### src/rtl/g15_pkg.sv
// rtl/g15_pkg.sv - shared types and constants for the tape reader start control
package g15_pkg;

  typedef enum logic [1:0] {
    IDLE   = 2'd0,
    SPINUP = 2'd1,
    READ   = 2'd2,
    BRAKE  = 2'd3
  } tape_state_t;

  localparam int SRC_AUTO   = 0;
  localparam int SRC_IO     = 1;
  localparam int SRC_MANUAL = 2;
  localparam int GRANT_W    = 3;

endpackage

### src/rtl/tape_req_latch.sv
// rtl/tape_req_latch.sv - rising-edge detector with a sticky pending bit for one request source
module tape_req_latch (
  input  logic clk,
  input  logic rst,
  input  logic req_i,
  input  logic set_ok_i,
  input  logic clr_i,
  output logic pending_o
);

  logic hist_q;
  logic pend_q;
  logic pend_d;

  // A fresh edge beats the grant-time clear so a re-request in the grant cycle is not lost;
  // set_ok low (power off) suppresses the edge so the clear always wins then.
  always_comb begin
    pend_d = pend_q;
    if (set_ok_i && req_i && !hist_q) begin
      pend_d = 1'b1;
    end else if (clr_i) begin
      pend_d = 1'b0;
    end
  end

  // History follows the input even in reset so a level held through reset is not an edge.
  always_ff @(posedge clk) begin
    if (rst) begin
      hist_q <= req_i;
      pend_q <= 1'b0;
    end else begin
      hist_q <= req_i;
      pend_q <= pend_d;
    end
  end

  assign pending_o = pend_q;

endmodule

### src/rtl/tape_start_ctl.sv
// rtl/tape_start_ctl.sv - arbitrates tape reader requests and sequences spin-up, read and brake
module tape_start_ctl
  import g15_pkg::*;
#(
  parameter int SPINUP_MS  = 20,
  parameter int TIMEOUT_MS = 5000,
  parameter int BRAKE_MS   = 10,
  parameter int CNT_W      = 13
) (
  input  logic               CLOCK,
  input  logic               rst,
  input  logic               tick_ms,
  input  logic               LITE_DC_ON,
  input  logic               PWR_AUTO_TAPE_START,
  input  logic               REQ_IO,
  input  logic               REQ_MANUAL,
  input  logic               TAPE_FRAME,
  input  logic               TAPE_BLOCK_END,
  output logic               TAPE_MOTOR_ON,
  output logic               WAIT_FOR_TAPE,
  output logic [GRANT_W-1:0] GRANT,
  output logic               TAPE_TIMEOUT
);

  localparam logic [CNT_W-1:0] SPIN_CNT = CNT_W'(SPINUP_MS);
  localparam logic [CNT_W-1:0] TO_CNT   = CNT_W'(TIMEOUT_MS);
  localparam logic [CNT_W-1:0] BRK_CNT  = CNT_W'(BRAKE_MS);

  tape_state_t        state_q, state_d;
  logic [CNT_W-1:0]   cnt_q, cnt_d, cnt_inc;
  logic [GRANT_W-1:0] grant_q, grant_d;
  logic               timeout_q, timeout_d;

  logic [GRANT_W-1:0] req_vec;
  logic [GRANT_W-1:0] pend;
  logic [GRANT_W-1:0] sel;
  logic [GRANT_W-1:0] clr;
  logic               issue;

  assign req_vec[SRC_AUTO]   = PWR_AUTO_TAPE_START;
  assign req_vec[SRC_IO]     = REQ_IO;
  assign req_vec[SRC_MANUAL] = REQ_MANUAL;

  for (genvar i = 0; i < GRANT_W; i++) begin : g_req
    tape_req_latch u_latch (
      .clk       (CLOCK),
      .rst       (rst),
      .req_i     (req_vec[i]),
      .set_ok_i  (LITE_DC_ON),
      .clr_i     (clr[i]),
      .pending_o (pend[i])
    );
  end

  // Fixed priority pick among pending sources: auto, then io, then manual.
  always_comb begin
    sel = '0;
    if (pend[SRC_AUTO]) begin
      sel[SRC_AUTO] = 1'b1;
    end else if (pend[SRC_IO]) begin
      sel[SRC_IO] = 1'b1;
    end else if (pend[SRC_MANUAL]) begin
      sel[SRC_MANUAL] = 1'b1;
    end
  end

  assign issue   = (state_q == IDLE) && LITE_DC_ON && (|pend);
  assign clr     = (issue ? sel : '0) | {GRANT_W{~LITE_DC_ON}};
  assign cnt_inc = (cnt_q == '1) ? cnt_q : cnt_q + 1'b1;

  // State register with the ms counter, owner and timeout pulse.
  always_ff @(posedge CLOCK) begin
    if (rst) begin
      state_q   <= IDLE;
      cnt_q     <= '0;
      grant_q   <= '0;
      timeout_q <= 1'b0;
    end else begin
      state_q   <= state_d;
      cnt_q     <= cnt_d;
      grant_q   <= grant_d;
      timeout_q <= timeout_d;
    end
  end

  // Next-state: power loss overrides everything; block end beats timeout in READ.
  always_comb begin
    state_d   = state_q;
    cnt_d     = cnt_q;
    grant_d   = grant_q;
    timeout_d = 1'b0;
    if (!LITE_DC_ON) begin
      state_d = IDLE;
      cnt_d   = '0;
      grant_d = '0;
    end else begin
      case (state_q)
        IDLE: begin
          if (|pend) begin
            grant_d = sel;
            cnt_d   = '0;
            state_d = SPINUP;
          end
        end
        SPINUP: begin
          if (cnt_q == SPIN_CNT) begin
            cnt_d   = '0;
            state_d = READ;
          end else if (tick_ms) begin
            cnt_d = cnt_inc;
          end
        end
        READ: begin
          if (TAPE_BLOCK_END) begin
            cnt_d   = '0;
            state_d = BRAKE;
          end else if (cnt_q == TO_CNT) begin
            timeout_d = 1'b1;
            cnt_d     = '0;
            state_d   = BRAKE;
          end else if (TAPE_FRAME) begin
            cnt_d = '0;
          end else if (tick_ms) begin
            cnt_d = cnt_inc;
          end
        end
        BRAKE: begin
          if (cnt_q == BRK_CNT) begin
            cnt_d   = '0;
            grant_d = '0;
            state_d = IDLE;
          end else if (tick_ms) begin
            cnt_d = cnt_inc;
          end
        end
        default: begin
          cnt_d   = '0;
          grant_d = '0;
          state_d = IDLE;
        end
      endcase
    end
  end

  // Outputs decoded from the registered state.
  always_comb begin
    WAIT_FOR_TAPE = (state_q != IDLE);
    TAPE_MOTOR_ON = (state_q == SPINUP) || (state_q == READ);
    GRANT         = grant_q;
    TAPE_TIMEOUT  = timeout_q;
  end

endmodule

### config.mk
export PLATFORM = asap7
export DESIGN_NAME = tape_start_ctl
export DESIGN_NICKNAME = d
export VERILOG_FILES = /design/src/rtl/g15_pkg.sv /design/src/rtl/tape_req_latch.sv /design/src/rtl/tape_start_ctl.sv
export SDC_FILE = /design/constraint.sdc
export NUM_CORES = 1
export LEC_CHECK = 0
export ABC_AREA = 1
export BUFFER_PORTS_ARGS = -buffer_cell BUFx2_ASAP7_75t_R
export CAP_MARGIN = 25
export CORE_UTILIZATION = 45
export CORNER = BC
export DETAILED_ROUTE_END_ITERATION = 10
export SYNTH_ARGS = -nofsm -noshare
export SYNTH_HDL_FRONTEND = slang
export SYNTH_SLANG_ARGS = --single-unit
### constraint.sdc
# times in ps, capacitances in fF
create_clock -name CLOCK -period 250 [get_ports CLOCK]
set_clock_uncertainty 10 [all_clocks]
set_input_delay 12.5 -clock CLOCK [delete_from_list [all_inputs] [get_ports CLOCK]]
set_output_delay 12.5 -clock CLOCK [all_outputs]
set_load 1 [all_outputs]
### asap7_excerpts/config.mk
# Some lines of asap7/config.mk
# The design's config.mk overrides what is set with ?=.
export DONT_USE_CELLS          = *x1p*_ASAP7* *xp*_ASAP7*
export DONT_USE_CELLS          += SDF* ICG*
export PLACE_DENSITY ?= 0.60
export MIN_ROUTING_LAYER       ?= M2
export MIN_CLK_ROUTING_LAYER   ?= M4
export MAX_ROUTING_LAYER       ?= M7
### asap7_excerpts/tech.lef
# Some lines of asap7/lef/asap7_tech_1x_201209.lef
LAYER M1
  TYPE ROUTING ;
  DIRECTION VERTICAL ;
  PITCH 0.036 ;
  WIDTH 0.018 ;
END M1
LAYER M2
  TYPE ROUTING ;
  DIRECTION HORIZONTAL ;
  WIDTH 0.018 ;
  PITCH 0.045 0.036 ;
END M2
LAYER M3
  TYPE ROUTING ;
  DIRECTION VERTICAL ;
  PITCH 0.036 ;
  WIDTH 0.018 ;
END M3
LAYER M4
  TYPE ROUTING ;
  DIRECTION HORIZONTAL ;
  PITCH 0.048 ;
  WIDTH 0.024 ;
END M4
LAYER M5
  TYPE ROUTING ;
  DIRECTION VERTICAL ;
  PITCH 0.048 ;
  WIDTH 0.024 ;
END M5
LAYER M6
  TYPE ROUTING ;
  DIRECTION HORIZONTAL ;
  PITCH 0.064 ;
  WIDTH 0.032 ;
END M6
LAYER M7
  TYPE ROUTING ;
  DIRECTION VERTICAL ;
  PITCH 0.064 ;
  WIDTH 0.032 ;
  TYPE ROUTING ;
  DIRECTION VERTICAL ;
END M7
# Some lines of asap7/lef/asap7sc7p5t_28_R_1x_220121a.lef
SITE asap7sc7p5t
  CLASS CORE ;
  SIZE 0.054 BY 0.270 ;
END asap7sc7p5t
### asap7_excerpts/setRC.tcl
# Some lines of asap7/setRC.tcl
# Resistance in kohm and capacitance in fF, per um of wire. Final timing uses extracted values instead.
set_layer_rc -layer M2 -resistance 4.62311E-02 -capacitance 1.84542E-01
set_layer_rc -layer M3 -resistance 3.63251E-02 -capacitance 1.53955E-01
set_layer_rc -layer M4 -resistance 2.03083E-02 -capacitance 1.89434E-01
set_layer_rc -layer M5 -resistance 1.93005E-02 -capacitance 1.71593E-01
set_layer_rc -layer M6 -resistance 1.18619E-02 -capacitance 1.76146E-01
set_layer_rc -layer M7 -resistance 1.25311E-02 -capacitance 1.47030E-01
set_wire_rc -signal -resistance 3.23151E-02 -capacitance 1.73323E-01
set_wire_rc -clock -resistance 5.13971E-02 -capacitance 1.44549E-01
### asap7_excerpts/cells.lib
/* An excerpt, not the whole library; the values are those that the flow read. Cells: for some kinds
   of gate, the type with the most instances after synthesis of run 1. It also covers part of the
   worst setup path after synthesis of run 1. Delay tables are given for some arcs of that path, cut
   to the rows and columns near its slews and loads. Where several tables fit an arc's edges, the
   slowest sets its delay; tables that set no delay on this path are left out. The other tables are
   samples, cut to their first index points. Units and nominal conditions, the same in each file,
   are given once. Other cells, attributes and tables are omitted. */
/* asap7/lib/NLDM/asap7sc7p5t_AO_RVT_FF_nldm_211120.lib.gz */
library (asap7sc7p5t_AO_RVT_FF_nldm_211120) {
  delay_model : table_lookup;
  capacitive_load_unit (1,ff);
  leakage_power_unit : "1pW";
  time_unit : "1ps";
  voltage_unit : "1V";
  nom_temperature : 0;
  nom_voltage : 0.77;
  operating_conditions (PVT_0P77V_0C) {
    process : 1;
    temperature : 0;
    voltage : 0.77;
  }
  lu_table_template (delay_template_7x7_x1) {
    variable_1 : input_net_transition;
    variable_2 : total_output_net_capacitance;
  }
  cell (AOI211x1_ASAP7_75t_R) {
    area : 0.17496;
    pin (Y) {
      direction : output;
      function : "(!A1 * !B * !C) + (!A2 * !B * !C)";
      timing () {
        related_pin : "C";
        timing_sense : negative_unate;
        timing_type : combinational;
        when : "(!A1 * A2 * !B)";
        cell_fall (delay_template_7x7_x1) {
          index_1 ("10, 20");
          index_2 ("5.76, 11.52, 23.04");
          values ( \
            "19.5069, 32.8866, 59.4755", \
            "22.7371, 36.0375, 62.5882" \
          );
        }
      }
    }
    pin (A1) {
      direction : input;
      capacitance : 0.91577;
    }
    pin (A2) {
      direction : input;
      capacitance : 0.997;
    }
    pin (B) {
      direction : input;
      capacitance : 0.975073;
    }
    pin (C) {
      direction : input;
      capacitance : 1.05968;
    }
  }
  cell (AOI21x1_ASAP7_75t_R) {
    area : 0.11664;
    leakage_power () {
      value : 80.7926;
    }
    pin (Y) {
      direction : output;
      function : "(!A1 * !B) + (!A2 * !B)";
    }
    pin (A1) {
      direction : input;
      capacitance : 1.23979;
    }
    pin (A2) {
      direction : input;
      capacitance : 1.08977;
    }
    pin (B) {
      direction : input;
      capacitance : 1.24162;
    }
  }
}
/* asap7/lib/NLDM/asap7sc7p5t_INVBUF_RVT_FF_nldm_220122.lib.gz */
library (asap7sc7p5t_INVBUF_RVT_FF_nldm_211120) {
  lu_table_template (delay_template_7x7_x1) {
    variable_1 : input_net_transition;
    variable_2 : total_output_net_capacitance;
  }
  cell (INVx1_ASAP7_75t_R) {
    area : 0.04374;
    leakage_power () {
      value : 32.6162;
    }
    pin (Y) {
      direction : output;
      function : "!A";
      timing () {
        related_pin : "A";
        timing_sense : negative_unate;
        timing_type : combinational;
        cell_fall (delay_template_7x7_x1) {
          index_1 ("20, 40");
          index_2 ("1.44, 2.88");
          values ( \
            "10.1602, 14.3589", \
            "13.0167, 18.6943" \
          );
        }
      }
    }
    pin (A) {
      direction : input;
      capacitance : 0.683716;
    }
  }
}
/* asap7/lib/NLDM/asap7sc7p5t_SIMPLE_RVT_FF_nldm_211120.lib.gz */
library (asap7sc7p5t_SIMPLE_RVT_FF_nldm_250407) {
  lu_table_template (delay_template_7x7) {
    variable_1 : input_net_transition;
    variable_2 : total_output_net_capacitance;
  }
  cell (NAND2x1_ASAP7_75t_R) {
    area : 0.08748;
    cell_leakage_power : 73.0228;
    leakage_power () {
      value : 73.0228;
    }
    pin (Y) {
      direction : output;
      function : "(!A) + (!B)";
      timing () {
        related_pin : "A";
        timing_sense : negative_unate;
        timing_type : combinational;
        cell_rise (delay_template_7x7) {
          index_1 ("5, 10, 20");
          index_2 ("0.72, 1.44, 2.88");
          values ( \
            "7.75494, 9.7572, 13.6493", \
            "9.39398, 11.4082, 15.3268", \
            "12.2943, 14.6909, 18.764" \
          );
        }
      }
    }
    pin (A) {
      direction : input;
      capacitance : 1.07898;
    }
    pin (B) {
      direction : input;
      capacitance : 1.08055;
    }
  }
  cell (NOR2x1_ASAP7_75t_R) {
    area : 0.08748;
    cell_leakage_power : 45.8729;
    leakage_power () {
      value : 45.8729;
    }
    pin (Y) {
      direction : output;
      function : "(!A * !B)";
      timing () {
        related_pin : "B";
        timing_sense : negative_unate;
        timing_type : combinational;
        cell_rise (delay_template_7x7) {
          index_1 ("5, 10");
          index_2 ("0.72, 1.44");
          values ( \
            "5.97304, 7.93538", \
            "7.35075, 9.4301" \
          );
        }
      }
    }
    pin (A) {
      direction : input;
      capacitance : 1.08944;
    }
    pin (B) {
      direction : input;
      capacitance : 1.10419;
    }
  }
  cell (XOR2x2_ASAP7_75t_R) {
    area : 0.16038;
    pin (Y) {
      direction : output;
      function : "(A * !B) + (!A * B)";
      timing () {
        related_pin : "A";
        timing_sense : positive_unate;
        timing_type : combinational;
        when : "!B";
        cell_fall (delay_template_7x7) {
          index_1 ("20, 40, 80");
          index_2 ("1.44, 2.88");
          values ( \
            "23.4707, 26.0325", \
            "28.8609, 31.5017", \
            "36.4853, 39.239" \
          );
        }
      }
    }
    pin (A) {
      direction : input;
      capacitance : 0.995826;
    }
    pin (B) {
      direction : input;
      capacitance : 1.08174;
    }
  }
}
/* asap7/lib/NLDM/asap7sc7p5t_SEQ_RVT_FF_nldm_220123.lib */
library (asap7sc7p5t_SEQ_RVT_FF_nldm_220123) {
  power_lut_template (passive_power_template_7x1) {
    variable_1 : input_transition_time;
  }
  cell (DFFHQNx1_ASAP7_75t_R) {
    area : 0.2916;
    leakage_power () {
      value : 150.698;
    }
    pin (QN) {
      direction : output;
      function : "IQN";
    }
    pin (CLK) {
      direction : input;
      capacitance : 0.52201;
      internal_power () {
        when : "(!D * !QN)";
        fall_power (passive_power_template_7x1) {
          index_1 ("5, 10, 20");
          values ( \
            "0.729938, 0.724046, 0.718802" \
          );
        }
      }
    }
    pin (D) {
      direction : input;
      capacitance : 0.62135;
    }
    ff (IQN,IQNN) {
      clocked_on : "CLK";
      next_state : "!D";
    }
  }
}
; ---- Word level (Yosys, flattened, before mapping)
; Index checks and enable logic that the tools add are counted.
[word_totals]
ff_bits = 25
input_bits = 9
out_inout_bits = 6
wordCells = 79
[op_classes]
addsub = 1
eq_ne = 11
mux = 31
bitwise_logic = 3
reduce_logical = 23
[ops]
columns = cell, n
row1 = $mux 13, 8
row2 = $pmux 13 s4, 1
row3 = $eq 13x13->1 const B, 2
row4 = $add 13x1->13 const B, 1
row5 = $eq 13x4->1 const B, 1
row6 = $eq 13x5->1 const B, 1
row7 = $mux 2, 6
row8 = $mux 1, 11
row9 = $reduce_bool 2->1, 5
row10 = $mux 3, 3
row11 = $logic_and 1x1->1, 8
row12 = $pmux 2 s4, 1
row13 = $pmux 3 s2, 1
row14 = $eq 2x2->1 const B, 2
row15 = $ne 2x2->1 const B, 2
row16 = $reduce_and 4->1, 1
row17 = $reduce_or 4->1, 1
row18 = $logic_not 1->1, 3
row19 = $ne 3x3->1 const B, 1
row20 = $or 3x3->3, 1
row21 = $reduce_and 3->1, 1
row22 = $reduce_or 3->1, 1
row23 = $eq 2x1->1 const B, 1
row24 = $logic_not 2->1, 1
row25 = 4 further kinds, 5

; ---- Logic depth before layout (Yosys ltp)
; Gate-level depths: netlist of run 1.
[depth]
depth_word = 7
mapped_depth = 10
ltp_nobuf = 9

; ---- Modules after synthesis
; A second synthesis of run 1 with hierarchy kept.
[hier_totals]
cells_unflattened = 194
area_unflattened_um2 = 24.028
[modules_own_cells]
columns = mod, instances, cells_each, area_each_um2, seq_area_each_um2
row1 = tape_start_ctl, 1, 176, 21.054, 5.540
row2 = tape_req_latch, 3, 6, 0.991, 0.583

; ---- Least setup slack after synthesis of run 1
; No wires, ideal clock.
[synth_timing]
path_kind = register -> register
startpoint = register cnt_q[1]
endpoint = register cnt_q[8]
setup_time_ps = 14.9
arrival_time_ps = 178.2
required_time_ps = 225.1
path_slack_ps = 46.9
stages_incl_launch_ff = 8
n_path_buf = 0
synth_period_minus_slack_ps = 203.1
cell_sequence = DFFHQNx1 NOR2x2 NAND2x2 INVx1 NAND2x1 AOI211x1 XOR2x2 NOR2x1
[synth_via]
elab_chain_cells = 7
[synth_lines]
columns = element, line_no
row1 = "start, declared", tape_start_ctl.sv:30  ; logic [CNT_W-1:0] cnt_q, cnt_d, cnt_inc;
row2 = "start signal, assigned", tape_start_ctl.sv:80  ; cnt_q <= cnt_d;
row3 = $add 13x1->13 / $eq 13x13->1 (equally long branches), tape_start_ctl.sv:69  ; assign cnt_inc = (cnt_q == '1) ? cnt_q : cnt_q + 1'b1;
row4 = $mux 13, tape_start_ctl.sv:69
row5 = $mux 13, "tape_start_ctl.sv:109, tape_start_ctl.sv:123, tape_start_ctl.sv:132"
row6 = $mux 13, tape_start_ctl.sv:121  ; end else if (TAPE_FRAME) begin
row7 = $mux 13, tape_start_ctl.sv:117  ; end else if (cnt_q == TO_CNT) begin
row8 = $mux 13, tape_start_ctl.sv:114  ; if (TAPE_BLOCK_END) begin
row9 = $pmux 13 s4 *, tape_start_ctl.sv:97  ; case (state_q)
; Every way passes the cells marked *; elsewhere a longest branch is shown, timed or not.
; A chain may end at the register's enable or synchronous reset.

; ---- Worst setup path in the final report of run 1
; Ends and elaborated chain as after synthesis.

; ---- Cells and area after synthesis of run 1, for the excerpt's cell types
[synth_cell_usage]
columns = lib_cell, n, area_um2
row1 = INVx1, 36, 1.575
row2 = NOR2x1, 33, 2.887
row3 = NAND2x1, 30, 2.624
row4 = DFFHQNx1, 25, 7.290
row5 = AOI21x1, 16, 1.866
row6 = XOR2x2, 3, 0.481
row7 = AOI211x1, 1, 0.175
row8 = types not in the excerpt (17), 59, 6.634
row9 = total, 203, 23.532

; ---- Worst setup path after synthesis of run 1, arc by arc
; No wires, ideal clock.
[synth_path_start]
path_kind = register -> register
launch_clock_arrival_ps = 0.0
[synth_arcs]
columns = lib_cell, pins, edge_in_out, in_slew_ps, fanout, output_load_fF, arc_delay_ps
row1 = DFFHQNx1, CLK -> QN, rise -> rise, 0.0, 5, 5.67, 49.8
row2 = NOR2x2, A -> Y, rise -> fall, 41.5, 4, 4.45, 19.8
row3 = NAND2x2, A -> Y, fall -> rise, 22.7, 3, 4.76, 18.1
row4 = INVx1, A -> Y, rise -> fall, 22.2, 2, 1.60, 11.0
row5 = NAND2x1, A -> Y, fall -> rise, 13.3, 2, 2.16, 14.5
row6 = AOI211x1, C -> Y, rise -> fall, 19.0, 6, 6.66, 24.5
row7 = XOR2x2, A -> Y, fall -> fall, 68.8, 1, 1.10, 33.7
row8 = NOR2x1, B -> Y, fall -> rise, 9.5, 1, 0.62, 6.9
[synth_path_end]
arrival_time_ps = 178.2
required_time_ps = 225.1
path_slack_ps = 46.9

==> impl_metrics.py, run 1 <==
metrics = {
    "placed_design": {
        "port-buffer-count": 14,
        "hpwl_microns": 310,
        "post-place-cells": 266,
        "dp_slack_ps": 33.3,
        "place.gp.congestion": 0.528,
    },
    "power": {
        "p_clk_frac": 0.308,
        "p_sw_frac": 0.270,
        "seq_power_share": 0.527,
        "total_leakage_power_uw": 0.0158,
        "p_comb_frac": 0.165,
        "ir_worst_vdd_v": 0.00262,
        "cellPowerDensity_mw_per_mm2": 10900,
        "intPower_uw": 218,
        "switching_component_of_the_power_uw": 80.3,
    },
    "floorplan": {
        "placementRows": 26,
        "die-height_microns": 9.23,
        "pin_count": 15,
        "die_width_microns": 9.23,
        "area_of_the_die_sq_um": 85.2,
        "initial_utilization": 0.467,
        "placeableCoreArea_sq_um": 50.4,
    },
    "global_route": {
        "global_route.usage.total": 0.0586,
        "grt_start_max_net_pins": 15,
        "overflow": 0,
        "grt_pass1_vias": 1523,
        "grt_first_pass_wirelength_microns": 650,
    },
    "critical_path": {
        "critical_path_required_ps": 268,
        "timing.reg2reg.setup_slack_ps": 32,
        "reg2reg_to": "cnt_q[8]$_SDFFE_PP0P_",
        "worst_setup_path_end_kind": "flop",
        "critical_path_class": "reg -> reg",
        "critical_path.reg2reg.startpoint": "cnt_q[1]$_SDFFE_PP0P_",
        "timing.critical_path.fanout_max": 6,
        "critical_path_start_type": "flop",
        "worstPathArrival_ps": 236,
        "reg2reg_depth": 7,
    },
    "layout": {
        "layout-drive-gt1-share": 0.269,
        "final_net_count": 244,
        "antennaDiodeCount": 0,
        "final_cell_count_no_fill": 286,
        "area_growth_pct": 16.2,
    },
    "timing": {
        "hold_viol_final": 0,
        "fmax_mhz": 4590,
        "period_share": 0.871,
        "grt_setup_unrepaired": "false",
        "timing.final.setup_violations": 0,
        "max-slew-margin-rel": 0.758,
        "post_layout_min_period_ps": 218,
        "layout_setup_ws_ps": 32.2,
        "max_slew.worst_pin.slew_ps": 77.4,
        "fin_tns_setup_ps": 0,
        "report.final.slew_viol_count": 0,
    },
    "logic_synthesis": {
        "synth_seq_cells": 25,
        "synthSimpleGateAreaFrac": 0.397,
        "synth_ff_type": "DFFHQNx1",
        "seq_area_frac_synth": 0.310,
        "post_synth_most_frequent_cells": "36 x INVx1, 33 x NOR2x1, 30 x NAND2x1",
        "synth.top_cells.by_area": "DFFHQNx1 31%, NOR2x1 12%, NAND2x1 11%",
        "synth_compound_area_frac": 0.179,
        "synth.cell_area_sq_um": 23.5,
        "synth.avg_cell_area_sq_um": 0.116,
        "yosysUniqueCellTypes": 24,
        "synth_top_cell_by_area": "DFFHQNx1",
        "synth_fa_ha_area_frac": 0,
        "area_share_of_the_largest_cell_type_after_synthesis": 0.310,
        "async_reset_ff_frac": 0,
        "synth.most_common_cell": "INVx1",
        "combinational_family_with_the_most_area_after_synthesis": "simple AND/OR/NAND/NOR gates",
        "syn-num-nets": 212,
        "ys.warnings.count": 1,
        "synthCells": 203,
        "synthXorXnorAreaFrac": 0.0279,
    },
    "min_path": {
        "timing.hold.worst_path_depth": 4,
        "min-delay-start": "TAPE_FRAME",
        "min_to": "cnt_q[1]$_SDFFE_PP0P_",
        "min-delay-path-class": "in -> reg",
    },
    "job": {
        "cap_violations": 0,
    },
    "clock_network": {
        "cts_root_buffer": "BUFx2",
        "cts-resized-gates": 0,
        "clk_transition_reported_paths_ps": 32,
        "clockBufferDepth": 2,
        "tritoncts_num_sinks": 25,
        "clock_tree_from_tritoncts": "done",
        "cts-htree-levels": 1,
        "cts_made_buffers": 3,
        "worstSkewPairLatency_ps": 37,
        "post-cts-setup-buffer-count": 0,
    },
    "routing": {
        "route.antenna.remaining_nets": 0,
        "via_count": 1555,
        "drt_first_iter_violations": 22,
        "drt-vias-per-instance": 5.44,
        "drc_errors": 0,
        "detail_route.first_pass.iterations": 2,
        "detail_route.wl_per_cell_microns": 1.32,
        "totalWireLength_microns": 378,
    },
    "run_status": {
        "result_of_the_run": "finished, final reports clean",
    },
}
-- critical path, cell delays in order (launching register included) --
cell,delay [ps]
DFFHQNx1,59
NOR2x2,21
NAND2x2,19
INVx1,12
NAND2x1,16
AOI211x1,26
XOR2x2,36
NOR2x1,7
-- flip-flops by register name, summed over array words and instances, names as in the netlist --
signal	flops
cnt_q	13
GRANT	3
g_req.u_latch.hist_q	3
g_req.u_latch.pending_o	3
state_q	2
TAPE_TIMEOUT	1
-- how the worst max path moves through the flow --
| stage | startpoint | to | slack, ps | cells after the start |
|---|---|---|---|---|
| after CTS | cnt_q[1]$_SDFFE_PP0P_ | cnt_q[8]$_SDFFE_PP0P_ | 32 | 7 |
| final | cnt_q[1]$_SDFFE_PP0P_ | cnt_q[8]$_SDFFE_PP0P_ | 32 | 7 |
| after detailed placement | cnt_q[4]$_SDFFE_PP0P_ | cnt_q[3]$_SDFFE_PP0P_ | 33 | 9 |
| after global placement | cnt_q[4]$_SDFFE_PP0P_ | cnt_q[9]$_SDFFE_PP0P_ | 35 | 9 |
| after global routing | cnt_q[2]$_SDFFE_PP0P_ | cnt_q[6]$_SDFFE_PP0P_ | 22 | 9 |
| after floorplan | cnt_q[1]$_SDFFE_PP0P_ | cnt_q[8]$_SDFFE_PP0P_ | 47 | 7 |
-- power by group through the flow --
| stage | Clock (uW) | Sequential, uW | Combinational (uW) |
|---|---|---|---|
| floorplan | 0 | 162 | 36.0 |
| global placement | 0 | 163 | 43.7 |
| detailed placement | 0 | 163 | 43.9 |
| CTS | 94.1 | 157 | 49.4 |
| global route | 97.2 | 157 | 51.6 |
| finish | 91.6 | 157 | 49.2 |
-- final cells by class --
type | instances | area (sq um)
inverters | 38 | 1.69
clock buffers | 4 | 0.452
fillers | 273 | 23.1
repair buffers | 30 | 2.19
well taps | 52 | 1.52
flip-flops and latches | 25 | 7.29
multi-input cells | 137 | 14.2
-- metrics by stage --
stage	hold WS, ps	power (uW)	area (sq um)	utilization
4_1_cts	1.91	300	27.4	0.543
3_5_place_dp	5.33	207	25.7	0.510
3_3_place_gp	5.21	206	25.7	0.510
6_report	2.84	298	27.4	0.543
5_1_grt	3.44	306	27.4	0.543
2_1_floorplan	-6.70	198	23.5	-
-- placed cells by master, fill, tap and decap left out, drive strengths merged --
cell type / instances
NOR3: 2
XOR2: 4
AO21: 5
OA211: 1
BUF: 34
NAND3: 3
NOR2: 38
DFFHQN: 25
AND2: 12
INV: 38
OAI21: 11
NAND2: 33
AND3: 8
AOI21: 16
AOI211: 1
OA21: 2
AO22: 1
-- repair_timing --
item                                   CTS  global route
hold buffers                            16             0
endpoints found under the hold margin   12             0
setup endpoints to repair                0             0
-- layer usage --
layer	global-route usage	part of all wire	vias to the layer above	wire [microns]
M7	0	0	-	0
M4	0.0114	0.053	17	20
M2	0.135	0.43	813	163
M6	0	0	0	0
M1	-	-	681	-
M3	0.118	0.47	44	179
M5	0.0189	0.037	0	14
-- kinds of logic (layout without fill, tap and decap cells) --
family | Yosys count | after routing
simple gates | 96 | 96
buf+inv | 41 | 72
compound gates | 37 | 37
flops | 25 | 25
xor+xnor | 4 | 4
Note: power is estimated with default switching activity, not from simulation.
==> run 2: changes to the inputs <==
--- a/config.mk
+++ b/config.mk
@@ -8,7 +8,7 @@
 export ABC_AREA = 1
 export BUFFER_PORTS_ARGS = -buffer_cell BUFx2_ASAP7_75t_R
 export CAP_MARGIN = 25
-export CORE_UTILIZATION = 45
+export CORE_UTILIZATION = 35
 export CORNER = BC
 export DETAILED_ROUTE_END_ITERATION = 10
 export SYNTH_ARGS = -nofsm -noshare
==> impl_metrics.py, run 2 (synthesis results as in run 1) <==
metrics = {
    "run_status": {
        "result_of_the_run": "finished, final reports clean",
    },
    "layout": {
        "antennaDiodeCount": 0,
        "final_net_count": 245,
        "fillers": 355,
        "layout_commonest_cell": "INVx1",
        "regMostFlops": "cnt_q",
        "mostFrequentLayoutCells": "36 x INVx1, 34 x BUFx2, 33 x NOR2x1, 30 x NAND2x1, 25 x DFFHQNx1",
        "multi_input_comb_area_sq_um": 14.2,
        "number_of_flip_flops_in_the_largest_register": 13,
        "final_cell_count_no_fill": 295,
        "final-seq-area_sq_um": 7.29,
        "area_growth_pct": 18.4,
        "design_area_sq_um": 27.9,
        "layout-drive-gt1-share": 0.272,
    },
    "timing": {
        "report.final.slew_viol_count": 0,
        "max_slew.worst_pin.slew_ps": 77.3,
        "grt_setup_unrepaired": "false",
        "timing.final.setup_violations": 0,
        "fmax_mhz": 4580,
        "fin_tns_setup_ps": 0,
        "layout_setup_ws_ps": 31.5,
        "period_share": 0.874,
        "post_layout_min_period_ps": 218,
        "max-slew-margin-rel": 0.759,
        "hold_viol_final": 0,
    },
    "min_path": {
        "min-delay-path-class": "in -> reg",
    },
    "critical_path": {
        "critical_path_start_type": "flop",
        "worst_setup_path_end_kind": "flop",
        "timing.critical_path.fanout_max": 7,
        "worstPathArrival_ps": 238,
        "cpPeakStageDelay_ps": 58,
        "cpMaxStageDelayCell": "DFFHQNx1",
        "critical_path_required_ps": 269,
        "critical_path_class": "reg -> reg",
        "cp_cell_sequence": "NAND2x1, INVx1, NAND2x1, NOR2x1, AOI21x1, NOR2x1, AOI21x1, NAND2x1, NOR2x1",
    },
    "routing": {
        "totalWireLength_microns": 370,
        "drc_errors": 0,
        "drt_first_iter_violations": 19,
        "detail_route.wl_per_cell_microns": 1.25,
        "route.antenna.remaining_nets": 0,
        "via_count": 1516,
        "drt-vias-per-instance": 5.14,
        "routed-wl-m3_microns": 169,
        "detail_route.first_pass.iterations": 3,
        "m4_wirelength_microns": 19,
        "routedLengthm2_microns": 162,
    },
    "placed_design": {
        "hpwl_microns": 294,
        "port-buffer-count": 14,
        "place_area_sq_um": 26.0,
        "post-place-cells": 274,
        "place.gp.congestion": 0.544,
        "dp_slack_ps": 31.4,
    },
    "floorplan": {
        "area_of_the_die_sq_um": 104,
        "die-height_microns": 10.2,
        "pin_count": 15,
        "placementRows": 30,
        "die_width_microns": 10.2,
        "placeableCoreArea_sq_um": 66.0,
        "initial_utilization": 0.356,
    },
    "power": {
        "total_leakage_power_uw": 0.0161,
        "intPower_uw": 244,
        "p_sw_frac": 0.254,
        "cellPowerDensity_mw_per_mm2": 11700,
        "p_clk_frac": 0.369,
        "p_comb_frac": 0.150,
        "ir_worst_vdd_v": 0.00411,
        "seq_power_share": 0.480,
        "switching_component_of_the_power_uw": 83.2,
    },
    "global_route": {
        "grt_pass1_vias": 1487,
        "global_route.usage.total": 0.0494,
        "grt_start_max_net_pins": 16,
        "overflow": 0,
        "grt_first_pass_wirelength_microns": 641,
    },
    "clock_network": {
        "cts-htree-levels": 1,
        "clock_tree_from_tritoncts": "done",
        "cts_made_buffers": 3,
        "clk_transition_reported_paths_ps": 33,
        "tritoncts_num_sinks": 25,
        "worstSkewPairLatency_ps": 39,
        "cts_root_buffer": "BUFx2",
        "clockBufferDepth": 2,
    },
    "job": {
        "cap_violations": 0,
    },
}
[run 2: changes by cell type in the layout (fill, tap and decap cells not counted), sizes merged]
| cell | previous run | this run |
|---|---|---|
| BUF | 34 | 35 |
[run 2: critical path, delay by kind of cell (launching register included)]
family | cells | cell delay (ps)
and+or+nand+nor | 6 | 85
buffers and inverters | 1 | 11
DFF | 1 | 58
AOI/OAI and AO/OA | 2 | 45
[run 2: stage by stage]
stage	power (uW)	util	hold WS (ps)
after CTS	330	0.422	1.36
after global placement	207	0.393	5.18
after global routing	338	0.422	2.07
after detailed placement	207	0.393	5.28
after floorplan	198	-	-6.70
final	327	0.422	1.49
[run 2: power groups by stage]
stage / clock (uW) / combinational, uW / sequential, uW
finish: 121 / 49.2 / 157
global route: 128 / 52.0 / 157
CTS: 124 / 49.6 / 157
detailed placement: 0 / 44.0 / 163
global placement: 0 / 44.0 / 163
floorplan: 0 / 36.0 / 162
[run 2: worst paths after layout]
kind / slack, ps / to / startpoint / cells after the start
max: 32 / cnt_q[9]$_SDFFE_PP0P_ / cnt_q[4]$_SDFFE_PP0P_ / 9
min: 1 / cnt_q[1]$_SDFFE_PP0P_ / TAPE_FRAME / 4
max reg2reg: 32 / cnt_q[9]$_SDFFE_PP0P_ / cnt_q[4]$_SDFFE_PP0P_ / 9
min reg2reg: 27 / GRANT[2]$_SDFFE_PP0P_ / GRANT[2]$_SDFFE_PP0P_ / 1
[run 2: layout make-up]
| class | count | area share |
|---|---|---|
| timing repair buffer | 31 | 0.0811 |
| clock buffer | 4 | 0.0235 |
| tap | 60 | 0.0628 |
| multi-input combinational | 137 | 0.510 |
| sequential | 25 | 0.262 |
| inverter | 38 | 0.0607 |
[run 2: timing repair]
item | 4_1_cts | 5_1_grt
resized for setup | 0 | 0
hold buffers | 17 | 0
hold endpoints to repair | 11 | 0
setup buffers | 0 | 0
[run 2: metal layers]
layer | vias up | GRT usage | part of all wire
M7 | - | 0 | 0
M6 | 0 | 0 | 0
M5 | 0 | 0.0235 | 0.046
M4 | 14 | 0.0121 | 0.051
M3 | 44 | 0.0920 | 0.46
M2 | 776 | 0.115 | 0.44
M1 | 682 | - | -
==> run 3: changes to the inputs <==
--- a/config.mk
+++ b/config.mk
@@ -6,7 +6,7 @@
 export NUM_CORES = 1
 export LEC_CHECK = 0
 export ABC_AREA = 1
-export BUFFER_PORTS_ARGS = -buffer_cell BUFx2_ASAP7_75t_R
+export BUFFER_PORTS_ARGS = -buffer_cell BUFx4_ASAP7_75t_R
 export CAP_MARGIN = 25
 export CORE_UTILIZATION = 35
 export CORNER = BC
==> impl_metrics.py, run 3 (synthesis results as in run 1) <==
metrics = {
    "layout": {
        "layout-drive-gt1-share": 0.260,
        "number_of_flip_flops_in_the_largest_register": 13,
        "layout_commonest_cell": "INVx1",
        "final_net_count": 241,
        "area_growth_pct": 18.9,
        "regMostFlops": "cnt_q",
        "final_core_util": 0.424,
        "antennaDiodeCount": 0,
        "final_cell_count_no_fill": 291,
        "mostFrequentLayoutCells": "36 x INVx1, 33 x NOR2x1, 30 x NAND2x1, 25 x DFFHQNx1",
    },
    "global_route": {
        "global_route.usage.total": 0.0480,
        "grt_first_pass_wirelength_microns": 617,
        "overflow": 0,
        "grt_start_max_net_pins": 16,
        "grt_pass1_vias": 1433,
    },
    "job": {
        "cap_violations": 0,
    },
    "critical_path": {
        "critical_path_start_type": "flop",
        "timing.critical_path.fanout_max": 7,
        "worst_setup_path_end_kind": "flop",
        "critical_path_required_ps": 269,
        "worstPathArrival_ps": 240,
        "critical_path_class": "reg -> reg",
    },
    "floorplan": {
        "placeableCoreArea_sq_um": 66.0,
        "die_width_microns": 10.2,
        "placementRows": 30,
        "area_of_the_die_sq_um": 104,
        "initial_utilization": 0.356,
        "pin_count": 15,
        "die-height_microns": 10.2,
    },
    "timing": {
        "max-slew-margin-rel": 0.756,
        "max_slew.worst_pin.slew_ps": 78.2,
        "fin_tns_setup_ps": 0,
        "report.final.slew_viol_count": 0,
        "timing.final.setup_violations": 0,
        "fmax_mhz": 4530,
        "post_layout_min_period_ps": 221,
        "period_share": 0.884,
        "hold_viol_final": 0,
        "grt_setup_unrepaired": "false",
    },
    "power": {
        "ir_worst_vdd_v": 0.00351,
        "total_leakage_power_uw": 0.0163,
        "cellPowerDensity_mw_per_mm2": 11800,
    },
    "clock_network": {
        "clk_transition_reported_paths_ps": 36,
        "tritoncts_num_sinks": 25,
        "clock_tree_from_tritoncts": "done",
        "clockBufferDepth": 2,
        "cts_made_buffers": 3,
        "worstSkewPairLatency_ps": 39,
        "cts-resized-gates": 0,
        "cts-htree-levels": 1,
        "cts_root_buffer": "BUFx2",
    },
    "run_status": {
        "result_of_the_run": "finished, final reports clean",
    },
    "placed_design": {
        "port-buffer-count": 14,
        "hpwl_microns": 297,
        "post-place-cells": 274,
        "place.gp.congestion": 0.541,
    },
    "routing": {
        "via_count": 1496,
        "drt-vias-per-instance": 5.14,
        "drc_errors": 0,
        "drt_first_iter_violations": 19,
        "detail_route.first_pass.iterations": 2,
        "detail_route.wl_per_cell_microns": 1.29,
        "route.antenna.remaining_nets": 0,
        "totalWireLength_microns": 376,
    },
    "min_path": {
        "min-delay-path-class": "in -> reg",
    },
}
run 3: critical path: stages, from the launching register on:
cell and delay (ps):
DFFHQNx1 60, INVx1 21, NOR2x1 11, NAND2x1 13, NOR2x1 12, AOI21x1 13
NOR2x1 15, AOI21x1 31, NAND2x1 12, NOR2x1 9
run 3: report_power, final:
part / internal, uW / switching, uW
combinational: 22.6 / 28.6
sequential: 153 / 3.54
clock: 70.0 / 51.4
run 3: worst paths after layout:
| path | start | endpoint | slack [ps] | cells past startpoint |
|---|---|---|---|---|
| setup / recovery | cnt_q[2]$_SDFFE_PP0P_ | cnt_q[10]$_SDFFE_PP0P_ | 29 | 9 |
| hold / removal | rst | GRANT[2]$_SDFFE_PP0P_ | 1 | 5 |
| setup reg to reg | cnt_q[2]$_SDFFE_PP0P_ | cnt_q[10]$_SDFFE_PP0P_ | 29 | 9 |
| hold reg to reg | GRANT[2]$_SDFFE_PP0P_ | GRANT[2]$_SDFFE_PP0P_ | 27 | 1 |
run 3: repair_timing:
action	4_1_cts	5_1_grt
setup buffers	0	0
hold buffers	13	0
endpoints found under the setup margin	0	0
endpoints found under the hold margin	11	0
run 3: layer usage:
layer | share of wire | routed length [microns] | vias up | track usage
M1 | - | - | 674 | -
M2 | 0.44 | 167 | 766 | 0.109
M3 | 0.46 | 173 | 42 | 0.0913
M4 | 0.048 | 18 | 14 | 0.0121
M5 | 0.043 | 16 | 0 | 0.0218
M6 | 0 | 0 | 0 | 0
M7 | 0 | 0 | - | 0
run 3: layout make-up:
class                           count  area [sq um]
Fill cell                         346          38.1
Multi-Input combinational cell    137          14.2
Sequential cell                    25          7.29
Timing Repair Buffer               27          2.38
Tap cell                           60          1.75
Inverter                           38          1.69
Clock buffer                        4         0.656
run 3: per-stage QoR:
step	total power (uW)	worst slack (ps)	hold slack (ps)	cell area (sq um)
after floorplan	198	46.9	-6.70	23.5
after global placement	210	30.5	9.98	26.4
after detailed placement	210	32.4	10.1	26.4
after CTS	334	30.3	1.01	28.0
after global routing	338	21.8	0.874	28.0
final	330	29.1	1.46	28.0
